## src/rtl/clk_ratio_ctrl.sv

```systemverilog
// Run-time programmable clock divider: ratio changes via valid/ready, applied on
// a rising boundary of clk_out, with glitch-free stop/start and phase strobes.
module clk_ratio_ctrl #(
    parameter int unsigned CNT_W     = 4,
    parameter int unsigned RESET_DIV = 2
) (
    input  logic             clk,
    input  logic             reset,
    input  logic             run,
    input  logic             cfg_valid,
    input  logic [CNT_W-1:0] cfg_div,
    output logic             cfg_ready,
    output logic             cfg_ack,
    output logic             clk_out,
    output logic             rise_en,
    output logic             fall_en,
    output logic [CNT_W-1:0] cur_div,
    output logic             running
);

    typedef enum logic [1:0] {
        ST_STOP,
        ST_RUN,
        ST_SWITCH
    } state_t;

    state_t           state;
    logic [CNT_W-1:0] cnt;
    logic [CNT_W-1:0] pend_div;
    logic [CNT_W-1:0] cfg_div_fix;
    logic             at_end;
    logic             accept;

    assign cfg_ready   = (state != ST_SWITCH);
    assign running     = (state != ST_STOP);
    assign accept      = cfg_valid && cfg_ready;
    assign cfg_div_fix = (cfg_div == '0) ? CNT_W'(1) : cfg_div;
    assign at_end      = (cnt == cur_div - CNT_W'(1));

    always_ff @(posedge clk or posedge reset) begin
        if (reset) begin
            state    <= ST_RUN;
            cnt      <= '0;
            cur_div  <= CNT_W'(RESET_DIV);
            pend_div <= '0;
            clk_out  <= 1'b0;
            rise_en  <= 1'b0;
            fall_en  <= 1'b0;
            cfg_ack  <= 1'b0;
        end else begin
            rise_en <= 1'b0;
            fall_en <= 1'b0;
            cfg_ack <= 1'b0;
            case (state)
                ST_RUN: begin
                    // An accept outranks a stop request; SWITCH handles the stop next cycle.
                    if (accept) begin
                        pend_div <= cfg_div_fix;
                        state    <= ST_SWITCH;
                    end
                    if (!accept && !run && !clk_out) begin
                        state <= ST_STOP;
                        cnt   <= '0;
                    end else if (at_end) begin
                        cnt     <= '0;
                        clk_out <= ~clk_out;
                        rise_en <= ~clk_out;
                        fall_en <= clk_out;
                        if (!accept && !run)
                            state <= ST_STOP;
                    end else begin
                        cnt <= cnt + CNT_W'(1);
                    end
                end
                ST_SWITCH: begin
                    if (!run && !clk_out) begin
                        cur_div <= pend_div;
                        cfg_ack <= 1'b1;
                        state   <= ST_STOP;
                        cnt     <= '0;
                    end else if (at_end) begin
                        cnt     <= '0;
                        clk_out <= ~clk_out;
                        rise_en <= ~clk_out;
                        fall_en <= clk_out;
                        // Rising edge (or falling edge when stopping) commits the new ratio.
                        if (!clk_out || !run) begin
                            cur_div <= pend_div;
                            cfg_ack <= 1'b1;
                            state   <= clk_out ? ST_STOP : ST_RUN;
                        end
                    end else begin
                        cnt <= cnt + CNT_W'(1);
                    end
                end
                ST_STOP: begin
                    clk_out <= 1'b0;
                    cnt     <= '0;
                    if (accept) begin
                        pend_div <= cfg_div_fix;
                        cur_div  <= cfg_div_fix;
                        cfg_ack  <= 1'b1;
                    end
                    if (run)
                        state <= ST_RUN;
                end
                default: state <= ST_RUN;
            endcase
        end
    end

endmodule

```

## config.mk

```make
export PLATFORM = asap7
export DESIGN_NAME = clk_ratio_ctrl
export DESIGN_NICKNAME = d
export VERILOG_FILES = /design/src/rtl/clk_ratio_ctrl.sv
export SDC_FILE = /design/constraint.sdc
export NUM_CORES = 1
export LEC_CHECK = 0
export BUFFER_PORTS_ARGS = -buffer_cell BUFx2_ASAP7_75t_R
export CORE_MARGIN = 1
export CORE_UTILIZATION = 57
export CORNER = BC
export DETAILED_ROUTE_END_ITERATION = 8
export GPL_TIMING_DRIVEN = 0
export PLACE_DENSITY = 0.81
export SYNTH_ARGS = -nofsm -noshare
export SYNTH_HDL_FRONTEND = slang
export SYNTH_SLANG_ARGS = --single-unit
```

## constraint.sdc

```tcl
# times in ps, capacitances in fF
create_clock -name clk -period 213 [get_ports clk]
set_input_delay 10.65 -clock clk [delete_from_list [all_inputs] [get_ports clk]]
set_output_delay 10.65 -clock clk [all_outputs]
set_load 1 [all_outputs]
```

==> run_results.csv, run 1 <==
group,metric,value,unit
logic_synthesis,synth_seq_cells,18,
global_route,grt_max_degree,19,
run,drv_cap,0,
routing,drcViolationCount,0,
die,die-area,54.3,um2
sta,worstMarginPinSlew,114,ps
sta,maxSlewHeadroom,64.2,%
sta,period_share,95.8,%
routing,drt_iter0_markers,16,
routing,routed_wl,269,um
sta,fin_ws,8.91,ps
die,initial_core_util,60.5,%
logic_synthesis,seq_area_frac_synth,41.6,%
sta,finClkSkew,2.21,ps
final_layout,final_common_cell,"BUFx2",
global_route,grt_usage,6.82,%
setup_path,r2r_slack,9,ps
logic_synthesis,postSynthAreaPerCell,0.138,um2
die,fp-row-count,19,
global_route,grt_overflow,0,
clock_tree,cts.clk_slew.worst_paths,23,ps
placed_design,io_buffers,17,
sta,rsz0062_at_grt,"no",
logic_synthesis,synth-xor-area-share,8.17,%
routing,detail_route.wl_per_cell,1.35,um
setup_path,r2r-start,"cur_div[1]",
sta,final-hold-violation-count,0,
sta,drv_slew,0,
global_route,grt_pass1_vias,1109,
setup_path,critPathKind,"reg -> reg",
sta,setup-tns-final,0,ps
placed_design,post-place-ws,5.46,ps
clock_tree,clk_latency,33,ps
placed_design,gp_congestion,0.476,
logic_synthesis,synth_compound_area_share,20.8,%
power,ir_worst_vdd,19700,uV
setup_path,critPathLaunchType,"register",
clock_tree,clk_path_buf_depth,2,
clock_tree,cts_tree,"built",
setup_path,crit_arrival,225,ps
final_layout,stdcell_count,200,
final_layout,layout.nets,171,
final_layout,drive_gt1_share,40.1,%
setup_path,critPathMaxFanout,6,
placed_design,hpwl,209,um
logic_synthesis,ys_types,24,
power,p_leak,10.5,nW
final_layout,syn_to_final_growth,23.2,%
setup_path,cp.required,234,ps
sta,max_freq,4900,MHz
logic_synthesis,synthAdderAreaFrac,0.799,%
final_layout,diodes,0,
placed_design,dp.cells,191,
clock_tree,cts_inserted_buffers,3,
clock_tree,clock_sinks,18,
sta,min_period,204,ps
global_route,grt_pass1_wl,474,um
routing,first_pass_iters,2,
die,die-width,7.37,um
setup_path,r2r-end,"cnt[2]",
setup_path,cp-end-kind,"register",
sta,final-setup-viol-count,0,
die,core_area,27.1,um2
logic_synthesis,yosys_warnings,1,
logic_synthesis,syn_area,16.4,um2
setup_path,rr_worst_depth,6,
logic_synthesis,synth_comb_area_leader,"simple AND/OR/NAND/NOR gates",
clock_tree,clockRootBuffer,"BUFx2",
power,p_per_area,35400,nW/um2
routing,via_per_inst,5.71,
die,die_y,7.37,um
logic_synthesis,syn_inst,119,
die,top_level_ports,18,
final_layout,final_cell_mix,"BUFx2, DFFASRHQNx1, TIEHIx1, NAND2x1, OA21x2",
logic_synthesis,synthSimpleGateAreaFrac,21.6,%
routing,vias,1142,
outcome,status,"complete, no violations",
worst_hold_path,worstHoldPathType,"in -> async",
routing,ant_nets,0,
setup_path,critPathLaunch,"cur_div[1]",
clock_tree,cts.htree.levels,1,
worst max-delay path: stages (launching register included):
cell	delay, ps
DFFASRHQNx1	58
AND3x1	23
XNOR2x1	17
OA211x2	36
OA21x2	20
OAI22x1	15
AND3x2	24
power breakdown:
group / internal (mW) / switching, mW
sequential: 0.174 / 0.0423
clock: 0.0402 / 0.0399
combinational: 0.219 / 0.199
total: 0.434 / 0.282
registers in the layout, summed over array words and instances, names as in the netlist:
signal	flops
cfg_ack	1
cur_div	4
fall_en	1
state	2
cnt	4
clk_out	1
pend_div	4
rise_en	1
synth_stat cells, drive strengths merged:
cell       number  area, um2
OA21           14       1.43
INV            14      0.627
OA211           3      0.350
AO22            1      0.146
XOR2            4      0.642
TIEHI           1     0.0437
AOI21           2      0.233
NOR2            6      0.525
AO21           10      0.875
OR3             4      0.350
NAND2          15       1.31
MAJ             1      0.131
AND2            7      0.612
BUF             5      0.496
AND3            5      0.467
OAI21           2      0.233
XNOR2           4      0.700
NOR3            1      0.160
DFFASRHQN      18       6.82
OR2             1      0.117
OAI22           1      0.146
cells by family (layout without fill, tap and decap cells):
logic type      after synthesis  count (layout)
simple gates                 39              39
compound gates               33              33
buf+inv                      19              45
flops                        18              18
xor+xnor                      8               8
fa+ha+maj                     1               1
other cells                   1              18
metrics by stage:
step / hold WS, ps / cell area, um2 / util (%) / power (mW)
after floorplan: 13.6 / 17.2 / - / 0.574
after global placement: 30.0 / 19.5 / 71.9 / 0.630
after detailed placement: 30.1 / 19.5 / 71.9 / 0.637
after CTS: 1.66 / 20.2 / 74.4 / 0.717
after global routing: 2.80 / 20.2 / 74.5 / 0.741
final: 1.56 / 20.2 / 74.5 / 0.715
cell type report:
cell class	instances	area (um2)
Multi-Input combinational cell	81	8.43
Fill cell	153	6.93
Sequential cell	18	6.82
Timing Repair Buffer	23	1.71
Tap cell	38	1.11
Tie cell	18	0.787
Inverter	14	0.627
Clock buffer	4	0.394
Buffer	4	0.350
layer usage:
metal	GRT usage (%)	up-vias	wire length [um]
M6	0	0	0
M5	2.06	0	10
M4	1.93	15	21
M1	-	445	-
M3	14.2	57	141
M7	0	-	0
M2	15.0	625	96
how the worst max path moves through the flow:
stage | cells after the start | endpoint | slack [ps]
2_1_floorplan | 7 | cnt[1] | 15
3_3_place_gp | 7 | cnt[1] | 7
3_5_place_dp | 7 | cnt[2] | 5
4_1_cts | 7 | cnt[2] | 1
5_1_grt | 6 | cnt[2] | 3
6_report | 6 | cnt[2] | 9
repair_timing:
item,in CTS,in global routing
endpoints found under the hold margin,4,0
gates resized for setup,0,0
setup buffers,0,2
endpoints found under the setup margin,0,2
hold buffers,4,0
Note: power is estimated with default switching activity, not from simulation.
==> run 2: changes to the inputs <==
--- a/config.mk
+++ b/config.mk
@@ -5,9 +5,10 @@
 export SDC_FILE = /design/constraint.sdc
 export NUM_CORES = 1
 export LEC_CHECK = 0
+export ABC_AREA = 1
 export BUFFER_PORTS_ARGS = -buffer_cell BUFx2_ASAP7_75t_R
 export CORE_MARGIN = 1
-export CORE_UTILIZATION = 57
+export CORE_UTILIZATION = 58
 export CORNER = BC
 export DETAILED_ROUTE_END_ITERATION = 8
 export GPL_TIMING_DRIVEN = 0
==> run_results.csv, run 2 <==
group,metric,value,unit
outcome,status,"complete, but fails checks",
outcome,violations,"negative hold slack",
setup_path,crit_arrival,225,ps
logic_synthesis,seq_area_frac_synth,35.3,%
logic_synthesis,yosys_warnings,1,
routing,detail_route.wl_per_cell,1.28,um
clock_tree,postCtsSetupBuffers,0,
routing,vias,1290,
die,initial_core_util,59.6,%
setup_path,cpPeakStageDelay,62,ps
logic_synthesis,synth.most_common_cell,"NOR2x1",
sta,maxSlewHeadroom,64.3,%
logic_synthesis,async_flop_share,100,%
final_layout,final_cell_mix,"NOR2x1, BUFx2, INVx1, DFFASRHQNx1, TIEHIx1",
final_layout,reg_top3,"cnt (4), cur_div (4), pend_div (4)",
die,die_y,7.78,um
routing,ant_nets,0,
logic_synthesis,syn_area,19.3,um2
power,sw_frac_of_total,46.8,%
power,p_per_area,40200,nW/um2
die,die-width,7.78,um
die,fp-row-count,21,
final_layout,fill_cells,187,
final_layout,fin_area,23.3,um2
sta,finClkSkew,2.91,ps
setup_path,cp.required,234,ps
power,p_sw,438,uW
sta,min_period,205,ps
final_layout,layout.nets,200,
clock_tree,clock_sinks,18,
global_route,grt_overflow,0,
clock_tree,cts_tree,"built",
placed_design,dp.cells,224,
sta,rsz0062_at_grt,"no",
placed_design,io_buffers,17,
final_layout,final_common_cell,"NOR2x1",
final_layout,seq_area,6.82,um2
global_route,grt_usage,6.75,%
final_layout,drive_gt1_share,29.3,%
final_layout,final_util,71.8,%
routing,via_per_inst,5.54,
sta,drv_slew,0,
global_route,busiest_layer,"M3",
logic_synthesis,synthTopCellsByArea,"DFFASRHQNx1, NOR2x1, AOI21x1",
setup_path,cp_slowest_cell,"DFFASRHQNx1",
global_route,use_m4,1.40,%
logic_synthesis,ys_types,25,
die,die-area,60.5,um2
final_layout,syn_to_final_growth,20.5,%
power,share_comb_of_total_power,67.6,%
sta,period_share,96.1,%
global_route,grt_max_degree,19,
sta,final-setup-viol-count,0,
global_route,grt_pass1_wl,522,um
placed_design,hpwl,244,um
power,ir_worst_vdd,23600,uV
sta,holdWs,-0.229,ps
sta,setup-tns-final,0,ps
setup_path,cp_num_buf_inv,1,
global_route,use_m3,14.9,%
global_route,grt_pass1_vias,1279,
clock_tree,cts.clk_slew.worst_paths,23,ps
routing,routed_wl,299,um
logic_synthesis,synth_top_area_share,35.3,%
clock_tree,clk_path_buf_depth,2,
routing,first_pass_iters,2,
logic_synthesis,synth_top_area_cell,"DFFASRHQNx1",
die,top_level_ports,18,
power,total_power,937,uW
routing,drcViolationCount,0,
power,clock_power_share,8.5,%
logic_synthesis,synth_common_cells,"NOR2x1, INVx1, DFFASRHQNx1",
setup_path,critPathKind,"reg -> reg",
placed_design,gp_congestion,0.488,
final_layout,stdcell_count,233,
setup_path,crit_chain,"AOI21x1, INVx3, NAND2x2, XOR2x1, NAND2x1, AOI21x1, OAI21x1, NOR2x2",
clock_tree,cts_inserted_buffers,3,
sta,worstMarginPinSlew,114,ps
clock_tree,cts_resized,0,
logic_synthesis,syn_inst,148,
final_layout,diodes,0,
setup_path,path_common_cell,"AOI21x1",
setup_path,critPathLaunchType,"register",
routing,drt_iter0_markers,6,
power,seq_power_share,23.9,%
clock_tree,cts.htree.levels,1,
sta,max_freq,4890,MHz
run,drv_cap,0,
setup_path,cp-end-kind,"register",
logic_synthesis,synth_top_flop_cell,"DFFASRHQNx1",
die,core_area,32.5,um2
logic_synthesis,synth_seq_cells,18,
setup_path,critPathMaxFanout,6,
placed_design,placed_area,22.6,um2
final_layout,multi_input_area,10.6,um2
power,p_leak,11.8,nW
power,p_int,498,uW
clock_tree,clockRootBuffer,"BUFx2",
clock_tree,clk_latency,33,ps
worst_hold_path,worstHoldPathType,"in -> async",
setup_path,critical_path.top_delay_family,"compound AO/OA/AOI/OAI gates",
global_route,use_m2,14.0,%
logic_synthesis,postSynthAreaPerCell,0.131,um2
sta,final-hold-violation-count,1,
run 2: worst paths after layout:
path                             from          end  slack, ps  cells after the start
setup / recovery           cur_div[2]     state[0]          8                      8
hold / removal                  reset      cfg_ack       -0.2                      2
setup reg to reg           cur_div[2]     state[0]          8                      8
hold reg to reg               clk_out      clk_out         50                      2
max in group asynchronous       reset     state[0]        165                      2
min in group clk           cfg_div[2]  pend_div[2]          2                      3
run 2: power groups by stage:
stage / sequential [mW] / combinational, mW / clock (mW)
global placement: 0.227 / 0.624 / 0
detailed placement: 0.228 / 0.632 / 0
floorplan: 0.224 / 0.557 / 0
global route: 0.228 / 0.660 / 0.0839
CTS: 0.224 / 0.636 / 0.0808
finish: 0.224 / 0.633 / 0.0795
run 2: metrics by stage:
| step | setup WS, ps | hold slack [ps] |
|---|---|---|
| 5_1_grt | 1.25 | 1.07 |
| 4_1_cts | 7.41 | 0.922 |
| 2_1_floorplan | 23.4 | 13.6 |
| 3_3_place_gp | 14.2 | 28.2 |
| 3_5_place_dp | 11.9 | 28.4 |
| 6_report | 8.34 | -0.229 |
run 2: logic make-up after synthesis:
group           share of synthesized area, %
xor+xnor                                8.44
simple gates                            27.4
other cells                            0.226
flops                                   35.3
compound gates                          19.1
buf+inv                                 9.50
run 2: repair_timing:
action                                  CTS  global route
endpoints found under the hold margin     5             0
endpoints found under the setup margin    0             0
hold buffers                              5             0
run 2: cell type report:
type	count	area share, %
Inverter	24	4.94
Buffer	6	2.94
Timing Repair Buffer	22	6.88
Sequential cell	18	29.3
Multi-Input combinational cell	99	45.7
Clock buffer	4	1.69
Tie cell	18	3.38
Tap cell	42	5.25
run 2: worst register-to-register path: cells and delay by family, from the launching register on:
family | cells | stage delay (ps)
AOI/OAI and AO/OA | 3 | 73
xor gates and xnor gates | 1 | 19
DFF | 1 | 62
buffers and inverters | 1 | 11
and+or+nand+nor | 3 | 28
run 2: layer usage:
layer  wire [um]  up-vias  share of wire (%)
M2           111      701                 37
M7             0        -                  0
M6             0        0                  0
M1             -      519                  -
M5            11        0                3.7
M4            15       17                5.0
M3           160       53                 54
==> run 3: changes to the inputs <==
--- a/config.mk
+++ b/config.mk
@@ -7,7 +7,7 @@
 export LEC_CHECK = 0
 export ABC_AREA = 1
 export BUFFER_PORTS_ARGS = -buffer_cell BUFx2_ASAP7_75t_R
-export CORE_MARGIN = 1
+export CORE_MARGIN = 1.5
 export CORE_UTILIZATION = 58
 export CORNER = BC
 export DETAILED_ROUTE_END_ITERATION = 8
==> run_results.csv, run 3 (same netlist as run 2, synthesis figures left out) <==
group,metric,value,unit
routing,routed_wl,318,um
sta,worstMarginPinSlew,118,ps
sta,final-hold-violation-count,0,
setup_path,critPathLaunch,"cur_div[2]",
setup_path,cp-end-kind,"register",
global_route,grt_pass1_wl,540,um
routing,via_per_inst,5.70,
placed_design,io_buffers,17,
power,sw_frac_of_total,47.8,%
clock_tree,cts_tree,"built",
setup_path,critPathKind,"reg -> reg",
routing,drt_iter0_markers,17,
placed_design,dp.cells,222,
clock_tree,cts.htree.levels,1,
clock_tree,clockRootBuffer,"BUFx2",
die,fp-row-count,20,
final_layout,syn_to_final_growth,19.3,%
setup_path,cp_slowest_cell,"DFFASRHQNx1",
routing,ant_nets,0,
power,p_leak,11.6,nW
setup_path,cp.required,234,ps
setup_path,r2r-end,"state[0]",
setup_path,critPathMaxFanout,6,
worst_hold_path,worstHoldPathType,"in -> async",
setup_path,r2r-start,"cur_div[2]",
sta,maxSlewHeadroom,63.3,%
setup_path,critPathLaunchType,"register",
final_layout,seq_area,6.82,um2
die,die-area,77.0,um2
routing,detail_route.wl_per_cell,1.38,um
global_route,grt_overflow,0,
routing,drcViolationCount,0,
power,ir_worst_vdd,21600,uV
clock_tree,cts_inserted_buffers,3,
clock_tree,clk_path_buf_depth,2,
sta,max_freq,4910,MHz
sta,rsz0062_at_grt,"no",
power,p_int,478,uW
clock_tree,clk_latency,33,ps
global_route,grt_usage,5.31,%
die,die-width,8.78,um
final_layout,multi_input_area,10.6,um2
run,drv_cap,0,
setup_path,crit_arrival,224,ps
die,initial_core_util,62.6,%
power,seq_power_share,24.5,%
final_layout,layout.nets,200,
final_layout,final_common_cell,"NOR2x1",
power,p_sw,438,uW
sta,drv_slew,0,
final_layout,final_util,74.7,%
placed_design,hpwl,256,um
die,core_area,30.9,um2
setup_path,rr_worst_depth,8,
clock_tree,cts_resized,0,
final_layout,drive_gt1_share,28.9,%
setup_path,path_common_cell,"AOI21x1",
final_layout,final_cell_mix,"NOR2x1, BUFx2, INVx1, DFFASRHQNx1, TIEHIx1",
final_layout,diodes,0,
power,total_power,916,uW
setup_path,cpPeakStageDelay,61,ps
power,share_comb_of_total_power,69.3,%
final_layout,reg_top3,"cnt (4), cur_div (4), pend_div (4)",
global_route,grt_max_degree,19,
clock_tree,cts.clk_slew.worst_paths,21,ps
final_layout,fill_cells,174,
final_layout,stdcell_count,230,
outcome,status,"complete, no violations",
sta,min_period,204,ps
routing,first_pass_iters,2,
sta,period_share,95.6,%
setup_path,crit_chain,"AOI21x1, INVx3, NAND2x2, XOR2x1, NAND2x1, AOI21x1, OAI21x1, NOR2x2",
sta,finClkSkew,2.16,ps
sta,holdWs,1.84,ps
global_route,grt_pass1_vias,1258,
placed_design,gp_congestion,0.500,
die,die_y,8.78,um
die,top_level_ports,18,
routing,vias,1310,
power,clock_power_share,6.2,%
sta,setup-tns-final,0,ps
power,p_per_area,39700,nW/um2
clock_tree,clock_sinks,18,
sta,final-setup-viol-count,0,
setup_path,r2r_slack,9,ps
## run 3: changes by cell type in the layout (fill, tap and decap cells not counted), sizes merged
cell / change
BUF: -1
## run 3: area by class of cell
type                            count  area share [%]
Clock buffer                        3           0.948
Timing Repair Buffer               22            6.95
Tap cell                           40            5.05
Inverter                           24            4.99
Sequential cell                    18            29.6
Buffer                              6            2.97
Tie cell                           18            3.41
Multi-Input combinational cell     99            46.1
## run 3: worst max-delay path by stage
stage	to	depth (start not counted)
final	state[0]	8
after global routing	state[0]	10
after CTS	state[0]	8
after detailed placement	state[0]	10
after global placement	state[0]	8
after floorplan	state[0]	8
## run 3: stage by stage
step	instance area (um2)	setup slack [ps]
after floorplan	20.1	23.4
after global placement	22.5	13.8
after detailed placement	22.5	11.5
after CTS	23.1	9.60
after global routing	23.1	1.69
final	23.1	9.39
## run 3: power by group through the flow
stage / combinational [mW] / clock [mW] / sequential [mW]
global route: 0.663 / 0.0620 / 0.227
CTS: 0.638 / 0.0584 / 0.224
detailed placement: 0.635 / 0 / 0.228
global placement: 0.626 / 0 / 0.227
finish: 0.635 / 0.0568 / 0.224
floorplan: 0.557 / 0 / 0.224
## run 3: worst max-delay path: cells and delay by family (launching register included)
family	cells	cell delay (ps)
buffers and inverters	1	11
and+or+nand+nor	3	27
AOI/OAI and AO/OA	3	72
xor gates and xnor gates	1	19
DFF	1	61
## run 3: timing repair
item,4_1_cts,5_1_grt
endpoints found under the hold margin,5,0
setup endpoints to repair,0,0
hold buffers,5,0
setup buffers,0,0
## run 3: metal layers
metal | part of all wire [%] | vias up | wire, um | GRT usage [%]
M7 | 0 | - | 0 | 0
M6 | 0 | 0 | 0 | 0
M5 | 4.4 | 0 | 14 | 2.13
M4 | 8.2 | 19 | 26 | 1.76
M3 | 53 | 68 | 168 | 11.7
M2 | 34 | 705 | 108 | 10.2
M1 | - | 518 | - | -
